<file path="config.mk">
export PLATFORM = ihp-sg13g2
export DESIGN_NAME = fetch_stage_flat
export DESIGN_NICKNAME = d
export VERILOG_FILES = /design/src/rtl/fetch_stage_if.sv /design/src/rtl/fetch_stage.sv /design/src/flat_wrapper.sv
export SDC_FILE = /design/constraint.sdc
export NUM_CORES = 1
export LEC_CHECK = 0
export ABC_AREA = 0
export BUFFER_PORTS_ARGS = -buffer_cell sg13g2_buf_2
export CAP_MARGIN = 10
export CELL_PAD_IN_SITES_DETAIL_PLACEMENT = 0
export CELL_PAD_IN_SITES_GLOBAL_PLACEMENT = 1
export CORE_MARGIN = 22
export CORE_UTILIZATION = 46
export DETAILED_ROUTE_END_ITERATION = 8
export PLACE_DENSITY = 0.8
export SYNTH_ARGS = -nofsm -noshare
export SYNTH_HDL_FRONTEND = slang
export SYNTH_SLANG_ARGS = --single-unit
</file>
<file path="constraint.sdc">
create_clock -name Clk -period 1.8 [get_ports Clk]
set_input_delay 0.18 -clock Clk [delete_from_list [all_inputs] [get_ports Clk]]
set_output_delay 0.18 -clock Clk [all_outputs]
set_load 0.02 [all_outputs]
</file>
<file path="src/rtl/fetch_stage_if.sv">
// Signal bundle between the fetch stage and its neighbours: decode (stall/redirect),
// instruction memory (req/ack), and the IF/ID register outputs.
interface fetch_stage_if;
  logic        stall;
  logic        redirect_valid;
  logic [31:0] redirect_target;
  logic        imem_req;
  logic [31:0] imem_addr;
  logic        imem_ack;
  logic [31:0] imem_rdata;
  logic [31:0] ifid_instr;
  logic [31:0] ifid_pc_plus4;
  logic        ifid_valid;

  modport master (
    input  stall, redirect_valid, redirect_target, imem_ack, imem_rdata,
    output imem_req, imem_addr, ifid_instr, ifid_pc_plus4, ifid_valid
  );

  modport slave (
    output stall, redirect_valid, redirect_target, imem_ack, imem_rdata,
    input  imem_req, imem_addr, ifid_instr, ifid_pc_plus4, ifid_valid
  );
endinterface

</file>
<file path="src/rtl/fetch_stage.sv">
// MIPS instruction-fetch stage: owns the PC, fetches over req/ack, fills IF/ID,
// and applies branch redirects after the delay slot has been accepted.
module fetch_stage #(
  parameter logic [31:0] RESET_PC = 32'h0000_0000
) (
  input  logic          Clk,
  input  logic          Rst_n,
  fetch_stage_if.master bus
);

  typedef enum logic [1:0] {BOOT, FETCH, HOLD} state_e;

  state_e      state_q;
  logic [31:0] pc_q;
  logic        req_q;
  logic        pend_valid_q;
  logic [31:0] pend_target_q;
  logic [31:0] hold_instr_q;
  logic [31:0] hold_pc4_q;
  logic [31:0] ifid_instr_q;
  logic [31:0] ifid_pc4_q;
  logic        ifid_valid_q;

  logic [31:0] pc_d;
  logic [31:0] pc_inc;
  logic [31:0] redir_tgt;
  logic        redir_new;
  logic        accept;

  always_comb begin
    pc_inc    = pc_q + 32'd4;
    redir_tgt = bus.redirect_target & ~32'h3;
    redir_new = bus.redirect_valid && !pend_valid_q;
    accept    = 1'b0;
    if (state_q == FETCH && bus.imem_ack && !bus.stall) accept = 1'b1;
    if (state_q == HOLD && !bus.stall)                  accept = 1'b1;
    // A redirect arriving with the delay-slot accept goes straight to the PC.
    if (redir_new)         pc_d = redir_tgt;
    else if (pend_valid_q) pc_d = pend_target_q;
    else                   pc_d = pc_inc;
  end

  always_ff @(posedge Clk or negedge Rst_n) begin
    if (!Rst_n) begin
      state_q       <= BOOT;
      pc_q          <= RESET_PC;
      req_q         <= 1'b0;
      pend_valid_q  <= 1'b0;
      pend_target_q <= '0;
      hold_instr_q  <= '0;
      hold_pc4_q    <= '0;
      ifid_instr_q  <= '0;
      ifid_pc4_q    <= '0;
      ifid_valid_q  <= 1'b0;
    end else begin
      case (state_q)
        BOOT: begin
          state_q <= FETCH;
          req_q   <= 1'b1;
        end
        FETCH: begin
          if (bus.imem_ack) begin
            if (!bus.stall) begin
              ifid_instr_q <= bus.imem_rdata;
              ifid_pc4_q   <= pc_inc;
              ifid_valid_q <= 1'b1;
              pc_q         <= pc_d;
            end else begin
              hold_instr_q <= bus.imem_rdata;
              hold_pc4_q   <= pc_inc;
              state_q      <= HOLD;
              req_q        <= 1'b0;
            end
          end else if (!bus.stall) begin
            ifid_instr_q <= '0;
            ifid_valid_q <= 1'b0;
          end
        end
        HOLD: begin
          if (!bus.stall) begin
            ifid_instr_q <= hold_instr_q;
            ifid_pc4_q   <= hold_pc4_q;
            ifid_valid_q <= 1'b1;
            pc_q         <= pc_d;
            state_q      <= FETCH;
            req_q        <= 1'b1;
          end
        end
        default: begin
          state_q <= BOOT;
          req_q   <= 1'b0;
        end
      endcase

      if (accept) begin
        pend_valid_q <= 1'b0;
      end else if (redir_new) begin
        pend_valid_q  <= 1'b1;
        pend_target_q <= redir_tgt;
      end
    end
  end

  assign bus.imem_req      = req_q;
  assign bus.imem_addr     = pc_q;
  assign bus.ifid_instr    = ifid_instr_q;
  assign bus.ifid_pc_plus4 = ifid_pc4_q;
  assign bus.ifid_valid    = ifid_valid_q;

endmodule

</file>
<file path="src/flat_wrapper.sv">
// flat-port wrapper written by rule: the top's interface ports become plain ports
module fetch_stage_flat 
#(
  parameter logic [31:0] RESET_PC = 32'h0000_0000
)
  (Clk, Rst_n, bus_stall, bus_redirect_valid, bus_redirect_target, bus_imem_ack, bus_imem_rdata, bus_imem_req, bus_imem_addr, bus_ifid_instr, bus_ifid_pc_plus4, bus_ifid_valid);
  fetch_stage_if bus_i ();
  input  logic Clk;
  input  logic Rst_n;
  input wire logic [$bits(bus_i.stall)-1:0] bus_stall;
  input wire logic [$bits(bus_i.redirect_valid)-1:0] bus_redirect_valid;
  input wire logic [$bits(bus_i.redirect_target)-1:0] bus_redirect_target;
  input wire logic [$bits(bus_i.imem_ack)-1:0] bus_imem_ack;
  input wire logic [$bits(bus_i.imem_rdata)-1:0] bus_imem_rdata;
  output wire logic [$bits(bus_i.imem_req)-1:0] bus_imem_req;
  output wire logic [$bits(bus_i.imem_addr)-1:0] bus_imem_addr;
  output wire logic [$bits(bus_i.ifid_instr)-1:0] bus_ifid_instr;
  output wire logic [$bits(bus_i.ifid_pc_plus4)-1:0] bus_ifid_pc_plus4;
  output wire logic [$bits(bus_i.ifid_valid)-1:0] bus_ifid_valid;
  assign bus_i.stall = bus_stall;
  assign bus_i.redirect_valid = bus_redirect_valid;
  assign bus_i.redirect_target = bus_redirect_target;
  assign bus_i.imem_ack = bus_imem_ack;
  assign bus_i.imem_rdata = bus_imem_rdata;
  assign bus_imem_req = bus_i.imem_req;
  assign bus_imem_addr = bus_i.imem_addr;
  assign bus_ifid_instr = bus_i.ifid_instr;
  assign bus_ifid_pc_plus4 = bus_i.ifid_pc_plus4;
  assign bus_ifid_valid = bus_i.ifid_valid;
  fetch_stage #(.RESET_PC(RESET_PC)) u_core (.Clk(Clk), .Rst_n(Rst_n), .bus(bus_i));
endmodule
</file>
After elaboration in Yosys (flattened, before gate mapping)
Index checks and enable logic that the tools add are counted.
- register bits: 195
- bits of input ports: 69
- logic and storage cells: 65
- add/sub/neg operators: 1
- equality and inequality tests: 7
- muxes and demuxes: 30
- bitwise operators: 1
- reduce and logical (&&, ||, !) cells: 16
- operators with widths (operator ; count):
    $mux W32 ; 11
    $pmux W32 S2 ; 3
    $add A32 B3 Y32 const B ; 1
    $mux W1 ; 10
    $reduce_and A3 Y1 ; 3
    $ne A2 B2 Y1 const B ; 4
    $mux W2 ; 3
    $pmux W2 S3 ; 1
    $reduce_and A2 Y1 ; 3
    $logic_and A1 B1 Y1 ; 4
    $reduce_and A4 Y1 ; 1
    $reduce_bool A2 Y1 ; 2
    $ne A3 B3 Y1 const B ; 1
    $pmux W1 S3 ; 1
    $eq A2 B1 Y1 const B ; 1
    $eq A2 B2 Y1 const B ; 1
    $logic_not A1 Y1 ; 2
    $logic_not A2 Y1 ; 1
    $pmux W1 S2 ; 1
    $not A1 Y1 ; 1

Logic depth before layout (Yosys ltp)
Gate-level depths: netlist (run 1).
- depth in word-level cells: 7
- mapped depth: 9
- mapped depth without buffers: 5

Least setup slack after synthesis (run 1)
OpenSTA, ideal clock, no wires.
- path kind: flip-flop to flip-flop
- start: register u_core.pc_q[13], in the netlist u_core.bus.imem_addr[13]
- end: register u_core.ifid_pc4_q[28], in the netlist u_core.bus.ifid_pc_plus4[28]
- setup time: 0.121 ns
- arrival: 1.272 ns
- setup slack: 0.407 ns
- cell stages (with the launch flop): 8
- period minus slack after synthesis: 1.393 ns
- cell sequence: dfrbpq_1 buf_8 nand4_1 nor4_2 nand3_1 buf_4 and4_1 or3_1
- cells in the longest elaborated chain, start to end: 4
- RTL lines (what ; RTL line ; text):
    start, declared ; fetch_stage.sv:14 ; logic [31:0] pc_q;
    start signal, assigned ; fetch_stage.sv:67 ; pc_q <= pc_d;
    start signal, assigned ; fetch_stage.sv:84 ; pc_q <= pc_d;
    $add A32 B3 Y32 ; fetch_stage.sv:31 ; pc_inc = pc_q + 32'd4;
    $mux W32 ; fetch_stage.sv:63 ; if (!bus.stall) begin
    $mux W32 ; fetch_stage.sv:62 ; if (bus.imem_ack) begin
    $pmux W32 S2 ; fetch_stage.sv:56 ; case (state_q)
    end signal, assigned ; fetch_stage.sv:65 ; ifid_pc4_q <= pc_inc;
    end signal, assigned ; fetch_stage.sv:82 ; ifid_pc4_q <= hold_pc4_q;
    end, declared ; fetch_stage.sv:21 ; logic [31:0] ifid_pc4_q;
No other way between the ends. The select of a mux whose other input is x is not followed.
A chain may end at the register's enable or synchronous reset.

Final worst setup path (run 1)
- start: register u_core.pc_q[13], in the netlist u_core.bus.imem_addr[13]
- end: register u_core.ifid_pc4_q[31], in the netlist u_core.bus.ifid_pc_plus4[31]
The elaborated chain is that of the path after synthesis.

==> metrics.md, run 1 <==
| Metric | Value |
|---|---|
| Outcome | `finished with violations` |
| Failing checks | `max-fanout violations` |
| Crit share post-route | `90.5%` |
| Post-synthesis sequential area ratio | `a little over half` |
| Post-layout minimum cycle time | `1630 ps` |
| Site Rows | `50` |
| Setup Fix Bufs, Post-CTS | `0` |
| Min-Delay Path Class | `in -> reg` |
| Fraction of layout cells with a size suffix above 1 | `between 10% and 20%` |
| Synthesis Warnings | `1` |
| FF-to-FF End | `u_core.bus.ifid_pc_plus4[31]` |
| Crit path DAT | `roughly 1900 ps` |
| Worst r2r src | `u_core.bus.imem_addr[13]` |
| Crit path from | `u_core.bus.imem_addr[13]` |
| Setup crit end | `u_core.bus.ifid_pc_plus4[31]` |
| Via/cell ratio | `6.29` |
| Worst Min Path Start | `bus_imem_rdata[1]` |
| 1st-iter DRT viols | `a little over 400` |
| Main synth FF type | `dfrbpq_1` |
| PwrDens | `744 nW/um^2` |
| Critical path type | `reg -> reg` |
| Final instance area | `between 20000 and 25000 um^2` |
| Most frequent cell after synthesis | `dfrbpq_1` |
| Metal3 WL post-DR | `around 18000 um` |
| Port bufs | `between 150 and 200` |
| Cell Area, Placed | `19000 um^2` |
| Skew final | `7.55 ps` |
| Maximum vdd drop | `around 10000 uV` |
| Clock Root Buffer | `buf_8` |
| Area of the core | `36400 um^2` |
| Nets | `~1400` |
| Worst Path Required | `just over 2000 ps` |
| DP Wirelength | `just under 30000 um` |
| Largest net degree at the start of global routing | `17` |
| DRT Wirelength | `about 38000 um` |
| Wirelength per Cell | `~30 um` |
| Leak | `1090 nW` |
| Tap Count | `0` |
| Top Metal Used | `Metal5` |
| Area growth syn-to-layout | `25.6%` |
| GP Congestion | `around 0.52` |
| Fin Setup TNS | `0 ps` |
| Cell count after synthesis | `between 900 and 1000` |
| Peak Freq | `roughly 600 MHz` |
| Vias in the first global route | `~8500` |
| Worst-Skew Late Latency | `between 300 and 400 ps` |
| Die ar. | `approximately 56000 um^2` |
| CTS H-tree depth | `5` |
| Clk sinks | `188` |
| Final core occ | `59.1%` |
| First-pass GRT wire length | `58400 um` |
| Setup ws final | `between 150 and 200 ps` |
| Io pins | `167` |
| DIE WIDTH | `roughly 240 um` |
| Reg2Reg Depth | `5` |
| Worst path max stage delay | `approximately 350 ps` |
| Fin. max-slew vios | `0` |
| Cell variety after synth | `32` |
| Metal4 wire len | `about 810 um` |
| Synth area leaders | `dfrbpq_1 (54%), a21oi_1 (7.0%), mux2_1 (6.8%)` |
| DRC viols | `0` |
| Syn avg cell area | `17.8 um^2` |
| Max-fanout violation count | `1` |
| Flop2flop setup slack | `between 150 and 200 ps` |
| Commonest cells post-synth | `dfrbpq_1 (188), a21oi_1 (132), nor2_1 (82), o21ai_1 (82), buf_1 (77)` |
| Highest net fanout along the worst path | `8` |
| Hold Violations, Final | `0` |
| Starting Density | `47.1%` |
| Startpoint Class | `register` |
| Netlist Area Pre-Place | `17100 um^2` |
| Synth Register Bits | `188` |
| Cts repair resizes | `0` |
| Pre-CTS WS | `223 ps` |
| Top-area cell type share of the netlist area | `a little over half` |
| CTS tree | `done` |
| Worst-path clk slew | `30 ps` |
| Slew HR | `between 80% and 90%` |
| Grt ovf | `0` |
| GRT Resource Usage Total | `approximately 9%` |
| Antenna Nets Post-Route | `0` |
| CTS max path bufs | `3` |
| Critical path, cell by cell | `nand4_1, nor4_2, nand4_1, nor3_1, nor3_1` |
| Measured slew at the worst slew-check pin | `between 400 and 500 ps` |
| Cts bufs inserted | `slightly below 50` |
| RSZ-0062 raised after global routing | `false` |
| Finish-stage setup viols | `0` |
| Die Y | `between 200 and 250 um` |
| Initial antenna violation count | `0` |
| Via count | `approximately 8200` |
| Metal2 WL | `approximately 20000 um` |
| Hold WS | `27.1 ps` |
| CP max-delay cell | `nor4_2` |
| ANT cells | `0` |
| Initial DRT Pass Iterations | `5` |
| Critical path endpoint category | `register` |
| Leading area contributor after synthesis | `dfrbpq_1` |
| # fillers | `1870` |
| Max Cap Viol | `0` |
## placed cells by master (no fill, tap or decap), types with 8 or more instances in the layout
cell type	instances
a21o_1	14
buf_8	37
nor4_1	9
nor2_1	82
a221oi_1	11
a21oi_1	132
o21ai_1	82
nand3_1	29
buf_1	142
mux2_1	64
and4_1	9
a22oi_1	15
buf_2	172
dfrbpq_1	188
and2_1	18
inv_1	24
nor3_1	22
nand4_1	23
buf_16	16
xnor2_1	16
and3_1	52
xor2_1	8
nand2_1	39
dlygate4sd3_1	61
## flip-flops by register name (all words and copies together) (netlist names)
signal and flops:
u_core.hold_instr_q 32, u_core.bus.ifid_pc_plus4 30, u_core.bus.imem_addr 30, u_core.pend_valid_q 1, u_core.bus.ifid_instr 32, u_core.hold_pc4_q 30
u_core.state_q 2, u_core.pend_target_q 30, u_core.bus.ifid_valid 1
## worst min-delay path by stage
| stage | endpoint | slack (ps) | cells past startpoint |
|---|---|---|---|
| 2_1_floorplan | u_core.hold_pc4_q[10] | 260 | 2 |
| 3_3_place_gp | u_core.hold_pc4_q[10] | 270 | 2 |
| 3_5_place_dp | u_core.bus.ifid_pc_plus4[3] | 280 | 2 |
| 4_1_cts | u_core.hold_instr_q[28] | 0.6 | 2 |
| 5_1_grt | u_core.hold_instr_q[1] | 2 | 2 |
| 6_report | u_core.hold_instr_q[1] | 30 | 2 |
## layout make-up
cell class,count,area [um^2],area share (%)
Tie cell,4,29.0,0.135
Clock buffer,49,1500,6.99
Timing Repair Buffer,381,3710,17.2
Multi-Input combinational cell,651,6930,32.2
Inverter,20,109,0.506
Clock inverter,4,21.8,0.101
Sequential cell,188,9210,42.8
## cell families (layout without fill, tap and decap cells)
logic type                after synthesis  in the layout  synth area share, %
AOI/OAI and AO/OA                     254            254                 14.3
xor gates and xnor gates               24             24                 2.03
buffers and inverters                 124            454                 5.74
DFF                                   188            188                 53.8
muxes                                  64             64                 6.78
other                                   1              4               0.0424
and+or+nand+nor                       309            309                 17.4
## layer usage
metal,track usage (%),up-vias
Metal1,-,4232
Metal2,21.6,3792
Metal3,15.1,125
Metal4,0,5
Metal5,0,-
## worst max-delay path: cells and delay by family (launching register included)
family,cells,cell delay [ps]
flops,1,260
simple gates,5,1240
## what timing repair did
| item | 4_1_cts | 5_1_grt |
|---|---|---|
| hold endpoints to repair | 53 | 8 |
| endpoints found under the setup margin | 0 | 0 |
| hold buffers | 53 | 8 |
## where the power goes
group          switching (W)  internal [W]
combinational        0.00199       0.00151
sequential          0.000766       0.00780
clock                0.00130       0.00264
## per-stage QoR
| stage | cells | total power (W) |
|---|---|---|
| 5_1_grt | 1297 | 0.0167 |
| 6_report | 1297 | 0.0160 |
| 3_5_place_dp | 1183 | 0.0121 |
| 4_1_cts | 1289 | 0.0161 |
| 3_3_place_gp | 1183 | 0.0120 |
| 2_1_floorplan | 967 | 0.0106 |
Note: power is estimated with default switching activity, not from simulation.
==> run 2, diff against run 1 <==
--- a/config.mk
+++ b/config.mk
@@ -6,7 +6,7 @@
 export NUM_CORES = 1
 export LEC_CHECK = 0
 export ABC_AREA = 0
-export BUFFER_PORTS_ARGS = -buffer_cell sg13g2_buf_2
+export BUFFER_PORTS_ARGS = -buffer_cell sg13g2_buf_4
 export CAP_MARGIN = 10
 export CELL_PAD_IN_SITES_DETAIL_PLACEMENT = 0
 export CELL_PAD_IN_SITES_GLOBAL_PLACEMENT = 1
==> run 2 against run 1 <==
Effect of this change:
- the flow still finishes with violations (max-fanout violations)
- via count down 1.3%
- clock power about the same
- worst setup slack better by 6.0 ps
- worst hold slack better by 45 ps
- register-to-register slack about the same
- wire length up 0.21%
- final cell count down 0.62%
- non-clock buffer count down 8
- global-route usage about the same
- clock skew about the same
- sequential cell count unchanged
- sequential share of layout area down 1.4 points
- largest power group unchanged
==> metrics.md, run 2 (synthesis results as in run 1) <==
| Metric | Value |
|---|---|
| RSZ-0062 raised after global routing | `false` |
| Worst-Skew Late Latency | `370 ps (about the same)` |
| Startpoint Class | `register` |
| Critical path depth | `7 (+2)` |
| Final instance area | `22300 um^2 (+3.5%)` |
| Critical path endpoint category | `register` |
| Cts repair resizes | `0 (unchanged)` |
| Starting Density | `47.1% (unchanged)` |
| Io pins | `167 (unchanged)` |
| Pre-CTS WS | `218 ps (-5.32 ps)` |
| Critical path type | `reg -> reg` |
| DRT Wirelength | `38400 um (+0.21%)` |
| Post-Layout Cell Count | `1289 (-0.62%)` |
| Worst path max stage delay | `330 ps (-20 ps)` |
| Antenna Nets Post-Route | `0 (unchanged)` |
| Outcome | `finished with violations` |
| Fin Setup TNS | `0 ps (unchanged)` |
| FF-to-FF End | `u_core.bus.imem_addr[18]` |
| Slew HR | `83.7% (+2.0 points)` |
| CTS max path bufs | `3 (unchanged)` |
| CP max-delay cell | `nand4_1` |
| Setup crit end | `u_core.bus.imem_addr[18]` |
| Clock Root Buffer | `buf_8` |
| PwrDens | `735 nW/um^2 (-1.2%)` |
| Critical path buffers and inverters | `2 (+2)` |
| Crit path from | `u_core.bus.imem_addr[13]` |
| Highest net fanout along the worst path | `8 (unchanged)` |
| Sequential Power Share | `52.6% (-0.9 points)` |
| Leak | `1060 nW (-2.5%)` |
| Port bufs | `160 (unchanged)` |
| First-pass GRT wire length | `58000 um (-0.69%)` |
| Post-layout minimum cycle time | `1620 ps (-6.04 ps)` |
| Maximum vdd drop | `9990 uV (-3.6%)` |
| Cells after DPL | `1174 (-0.76%)` |
| DRC viols | `0 (unchanged)` |
| Measured slew at the worst slew-check pin | `410 ps (-49.7 ps)` |
| Peak Freq | `616 MHz (+0.37%)` |
| Reg2Reg Depth | `7 (+2)` |
| # fillers | `1823 (-2.5%)` |
| Wirelength per Cell | `29.8 um (+0.84%)` |
| Int Pwr | `0.0123 W (+3.0%)` |
| CTS tree | `done` |
| GP Congestion | `0.517 (-0.42%)` |
| Commonest cells after routing, fill and taps aside | `dfrbpq_1 (188), buf_4 (161), buf_1 (137)` |
| CTS H-tree depth | `5 (unchanged)` |
| DIE WIDTH | `237 um (unchanged)` |
| Worst Min Path Start | `bus_stall` |
| Switching power | `0.00407 W (+0.15%)` |
| Cell Area, Placed | `19700 um^2 (+3.9%)` |
| Nets | `1356 (-0.59%)` |
| Total power | `0.0164 W (+2.3%)` |
| Worst r2r src | `u_core.bus.imem_addr[13]` |
| Worst Path Required | `2040 ps (about the same)` |
| Failing checks | `max-fanout violations` |
| Area growth syn-to-layout | `30.0%` |
| Fraction of layout cells with a size suffix above 1 | `17.6% (-0.20 points)` |
| Tap Count | `0 (unchanged)` |
| Comb pwr share | `23.3% (+1.4 points)` |
| Setup Fix Bufs, Post-CTS | `0 (unchanged)` |
| Site Rows | `50 (unchanged)` |
| Worst-path clk slew | `30 ps (about the same)` |
| DP Wirelength | `29500 um (-0.53%)` |
| 1st-iter DRT viols | `408 (-0.24%)` |
| Via/cell ratio | `6.24 (-0.68%)` |
| Vias in the first global route | `8391 (-1.8%)` |
| Die ar. | `56200 um^2 (unchanged)` |
| Skew final | `7.30 ps (-0.254 ps)` |
| Commonest non-fill, non-tap cell in the layout | `dfrbpq_1` |
| Finish-stage setup viols | `0 (unchanged)` |
| Area of the core | `36400 um^2 (unchanged)` |
| Flop2flop setup slack | `180 ps (about the same)` |
| Min-Delay Path Class | `in -> reg` |
| Switching share of total power | `24.8% (-0.53 points)` |
| Cts bufs inserted | `49 (unchanged)` |
| Critical path, cell by cell | `nand4_1, nor4_2, buf_1, buf_1, a21oi_1, o21ai_1, o21ai_1` |
| Hold Violations, Final | `0 (unchanged)` |
| Largest net degree at the start of global routing | `17 (unchanged)` |
| Top delay family on crit path | `simple AND/OR/NAND/NOR gates` |
| Via count | `8049 (-1.3%)` |
| Max-fanout violation count | `1 (unchanged)` |
| Die Y | `237 um (unchanged)` |
| Setup ws final | `178 ps (+6.04 ps)` |
| Clk sinks | `188 (unchanged)` |
| Initial DRT Pass Iterations | `5 (unchanged)` |
| Max Cap Viol | `0 (unchanged)` |
| Crit path DAT | `1870 ps (about the same)` |
| ANT cells | `0 (unchanged)` |
| Crit share post-route | `90.1% (-0.34 points)` |
| GRT Resource Usage Total | `9.04% (+0.038 points)` |
| Grt ovf | `0 (unchanged)` |
| Initial antenna violation count | `0 (unchanged)` |
| Clock Power Share | `24.1% (-0.6 points)` |
| Fin. max-slew vios | `0 (unchanged)` |
==> run 2: final cells by class <==
| cell class | count | area (um^2) | share of cell area [%] |
|---|---|---|---|
| sequential | 188 | 9210 | 41.4 |
| multi-input combinational | 651 | 6930 | 31.1 |
| timing repair buffer | 373 | 4460 | 20.0 |
| clock buffer | 49 | 1500 | 6.76 |
| inverter | 20 | 109 | 0.489 |
| tie | 4 | 29.0 | 0.130 |
| clock inverter | 4 | 21.8 | 0.0978 |
==> run 2: per-layer routing <==
metal   wire, um  vias up  global-route usage, %
Metal4       892        2                  0.182
Metal2     19900     3703                   22.1
Metal1         -     4212                      -
Metal5         4        -                      0
Metal3     17700      132                   14.7
==> run 2: power groups by stage <==
stage / Sequential, W / Combinational (W) / Clock (W)
final: 0.00861 / 0.00381 / 0.00395
after detailed placement: 0.00866 / 0.00378 / 0
after global routing: 0.00876 / 0.00419 / 0.00417
after CTS: 0.00862 / 0.00388 / 0.00398
after floorplan: 0.00875 / 0.00183 / 0
after global placement: 0.00862 / 0.00375 / 0
==> run 2: worst min-delay path by stage <==
stage	to	slack, ps	cells after the start
floorplan	u_core.hold_pc4_q[10]	260	2
global placement	u_core.hold_pc4_q[11]	270	2
detailed placement	u_core.pend_target_q[6]	280	2
CTS	u_core.pend_target_q[22]	0.08	2
global route	u_core.bus.imem_addr[16]	70	4
finish	u_core.bus.imem_addr[16]	70	4
==> run 2: repair_timing <==
item / 4_1_cts / 5_1_grt
endpoints found under the setup margin: 0 / 0
endpoints found under the hold margin: 58 / 4
hold buffers: 58 / 4
==> run 2: worst register-to-register path, stage delays in order, from the launching register on <==
cell	delay, ps
dfrbpq_1	270
nand4_1	330
nor4_2	300
buf_1	230
buf_1	140
a21oi_1	70
o21ai_1	100
o21ai_1	60
==> run 2: through the flow <==
stage | util (%) | hold WS, ps
after floorplan | - | 262
after global placement | 54.2 | 273
after detailed placement | 54.2 | 276
after CTS | 61.0 | 0.0761
after global routing | 61.2 | 74.1
final | 61.2 | 72.5
==> run 3, diff against run 2 <==
--- a/config.mk
+++ b/config.mk
@@ -11,7 +11,7 @@
 export CELL_PAD_IN_SITES_DETAIL_PLACEMENT = 0
 export CELL_PAD_IN_SITES_GLOBAL_PLACEMENT = 1
 export CORE_MARGIN = 22
-export CORE_UTILIZATION = 46
+export CORE_UTILIZATION = 40
 export DETAILED_ROUTE_END_ITERATION = 8
 export PLACE_DENSITY = 0.8
 export SYNTH_ARGS = -nofsm -noshare
==> run 3 against run 2 <==
Effect of this change:
- the flow still finishes with violations (max-fanout violations)
- largest cell class unchanged
- critical path type unchanged
- wire length is 3.9% higher
- via count up 2.5%
- global-route usage is 0.63 points lower
==> metrics.md, run 3 (synthesis results as in run 1) <==
| Metric | Value |
|---|---|
| Skew final | `6.35 ps (-0.946 ps)` |
| Tap Count | `0 (unchanged)` |
| Crit path from | `u_core.bus.imem_addr[13]` |
| Worst r2r src | `u_core.bus.imem_addr[13]` |
| Grt ovf | `0 (unchanged)` |
| Post-Layout Cell Count | `1292 (+0.23%)` |
| GP Congestion | `0.532 (+2.9%)` |
| Die ar. | `63000 um^2 (+12%)` |
| GRT Resource Usage Total | `8.41% (-0.63 points)` |
| Port bufs | `160 (unchanged)` |
| Worst Path Required | `2050 ps (about the same)` |
| Antenna Nets Post-Route | `0 (unchanged)` |
| Commonest cells after routing, fill and taps aside | `dfrbpq_1 (188), buf_4 (163), buf_1 (136)` |
| ANT cells | `0 (unchanged)` |
| Nets | `1359 (+0.22%)` |
| DRT Wirelength | `39900 um (+3.9%)` |
| Min-Delay Path Class | `in -> async` |
| FF-to-FF End | `u_core.bus.ifid_pc_plus4[18]` |
| Vias in the first global route | `8680 (+3.4%)` |
| Maximum vdd drop | `13600 uV (+36%)` |
| Max Cap Viol | `0 (unchanged)` |
| Cts bufs inserted | `49 (unchanged)` |
| CTS max path bufs | `3 (unchanged)` |
| Leak | `1420 nW (+34%)` |
| Commonest non-fill, non-tap cell in the layout | `dfrbpq_1` |
| Failing checks | `max-fanout violations` |
| Area growth syn-to-layout | `30.5%` |
| Finish-stage setup viols | `0 (unchanged)` |
| Initial antenna violation count | `0 (unchanged)` |
| Wirelength per Cell | `30.9 um (+3.7%)` |
| Fin Setup TNS | `0 ps (unchanged)` |
| Clock Root Buffer | `buf_8` |
| Setup crit end | `u_core.bus.ifid_pc_plus4[18]` |
| Fraction of layout cells with a size suffix above 1 | `17.9% (+0.27 points)` |
| Starting Density | `40.7% (-6.4 points)` |
| Clk sinks | `188 (unchanged)` |
| Critical path type | `reg -> reg` |
| Outcome | `finished with violations` |
| Via/cell ratio | `6.38 (+2.2%)` |
| CTS tree | `done` |
| Cells after DPL | `1177 (+0.26%)` |
| # fillers | `2247 (+23%)` |
| Cts repair resizes | `0 (unchanged)` |
| Largest net degree at the start of global routing | `17 (unchanged)` |
| Max-fanout violation count | `1 (unchanged)` |
| Crit path DAT | `1900 ps (+30 ps)` |
| Measured slew at the worst slew-check pin | `413 ps (+2.89 ps)` |
| Via count | `8249 (+2.5%)` |
| CTS H-tree depth | `5 (unchanged)` |
| Highest net fanout along the worst path | `8 (unchanged)` |
| Io pins | `167 (unchanged)` |
| Initial DRT Pass Iterations | `4 (-1)` |
| Critical path endpoint category | `register` |
| RSZ-0062 raised after global routing | `false` |
| Flop2flop setup slack | `150 ps (-30 ps)` |
| Post-layout minimum cycle time | `1650 ps (+30.8 ps)` |
| DRC viols | `0 (unchanged)` |
| Worst-path clk slew | `30 ps (about the same)` |
| Area of the core | `42100 um^2 (+16%)` |
| Crit share post-route | `91.8% (+1.7 points)` |
| 1st-iter DRT viols | `433 (+6.1%)` |
| Worst-Skew Late Latency | `370 ps (about the same)` |
| Hold Violations, Final | `0 (unchanged)` |
| Startpoint Class | `register` |
| Slew HR | `83.5% (-0.12 points)` |
| Site Rows | `54 (+8.0%)` |
| Fin. max-slew vios | `0 (unchanged)` |
| PwrDens | `736 nW/um^2 (+0.11%)` |
| Peak Freq | `605 MHz (-1.9%)` |
| DP Wirelength | `30600 um (+3.8%)` |
| First-pass GRT wire length | `60700 um (+4.5%)` |
| Reg2Reg Depth | `6 (-1)` |
| DIE WIDTH | `251 um (+5.9%)` |
| Setup Fix Bufs, Post-CTS | `0 (unchanged)` |
| Die Y | `251 um (+5.9%)` |
-- run 3: repair_timing --
| item | in CTS | in global routing |
|---|---|---|
| hold buffers | 59 | 3 |
| setup endpoints to repair | 0 | 0 |
| endpoints found under the hold margin | 59 | 3 |
-- run 3: cell type report --
cell class	instances	area, um^2	area share [%]
clock buffer	49	1500	6.73
sequential	188	9210	41.2
multi-input combinational	651	6930	31.0
inverter	20	109	0.487
clock inverter	4	21.8	0.0974
timing repair buffer	376	4550	20.3
tie	4	29.0	0.130
-- run 3: critical path, cell delays in order, from the launching register on --
cell and delay (ps):
dfrbpq_1 280, nand4_1 330, nor4_2 350, buf_1 230, a21oi_1 120, nor3_1 140
o21ai_1 80
-- run 3: through the flow --
stage               setup WS (ps)  power (W)  area [um^2]  hold slack, ps  util, %
finish                        147     0.0165        22300            43.7     53.0
global route                 6.37     0.0172        22300            34.2     53.0
CTS                           168     0.0166        22300            1.10     52.9
detailed placement            181     0.0125        19800             275     47.0
global placement              199     0.0124        19800             271     47.0
floorplan                     407     0.0106        17100             262        -
-- run 3: worst min-delay path by stage --
stage                             from                        to  slack (ps)  depth (start not counted)
6_report                         Rst_n     u_core.bus.ifid_valid          40                          1
5_1_grt                          Rst_n     u_core.bus.ifid_valid          30                          1
4_1_cts        bus_redirect_target[28]  u_core.pend_target_q[28]           1                          2
3_5_place_dp     u_core.hold_pc4_q[11]     u_core.hold_pc4_q[11]         270                          2
3_3_place_gp     u_core.hold_pc4_q[10]     u_core.hold_pc4_q[10]         270                          2
2_1_floorplan    u_core.hold_pc4_q[10]     u_core.hold_pc4_q[10]         260                          2
-- run 3: power by group --
| group | switching [W] | internal (W) |
|---|---|---|
| Combinational | 0.00202 | 0.00188 |
| Sequential | 0.000806 | 0.00780 |
| Clock | 0.00131 | 0.00264 |
| Total | 0.00413 | 0.0123 |
-- run 3: per-layer routing --
layer   vias up  global-route usage (%)  wire (um)
Metal5        -                       0          0
Metal2     3890                    20.1      20300
Metal4        0                  0.0775        882
Metal1     4221                       -          -
Metal3      138                    14.1      18800
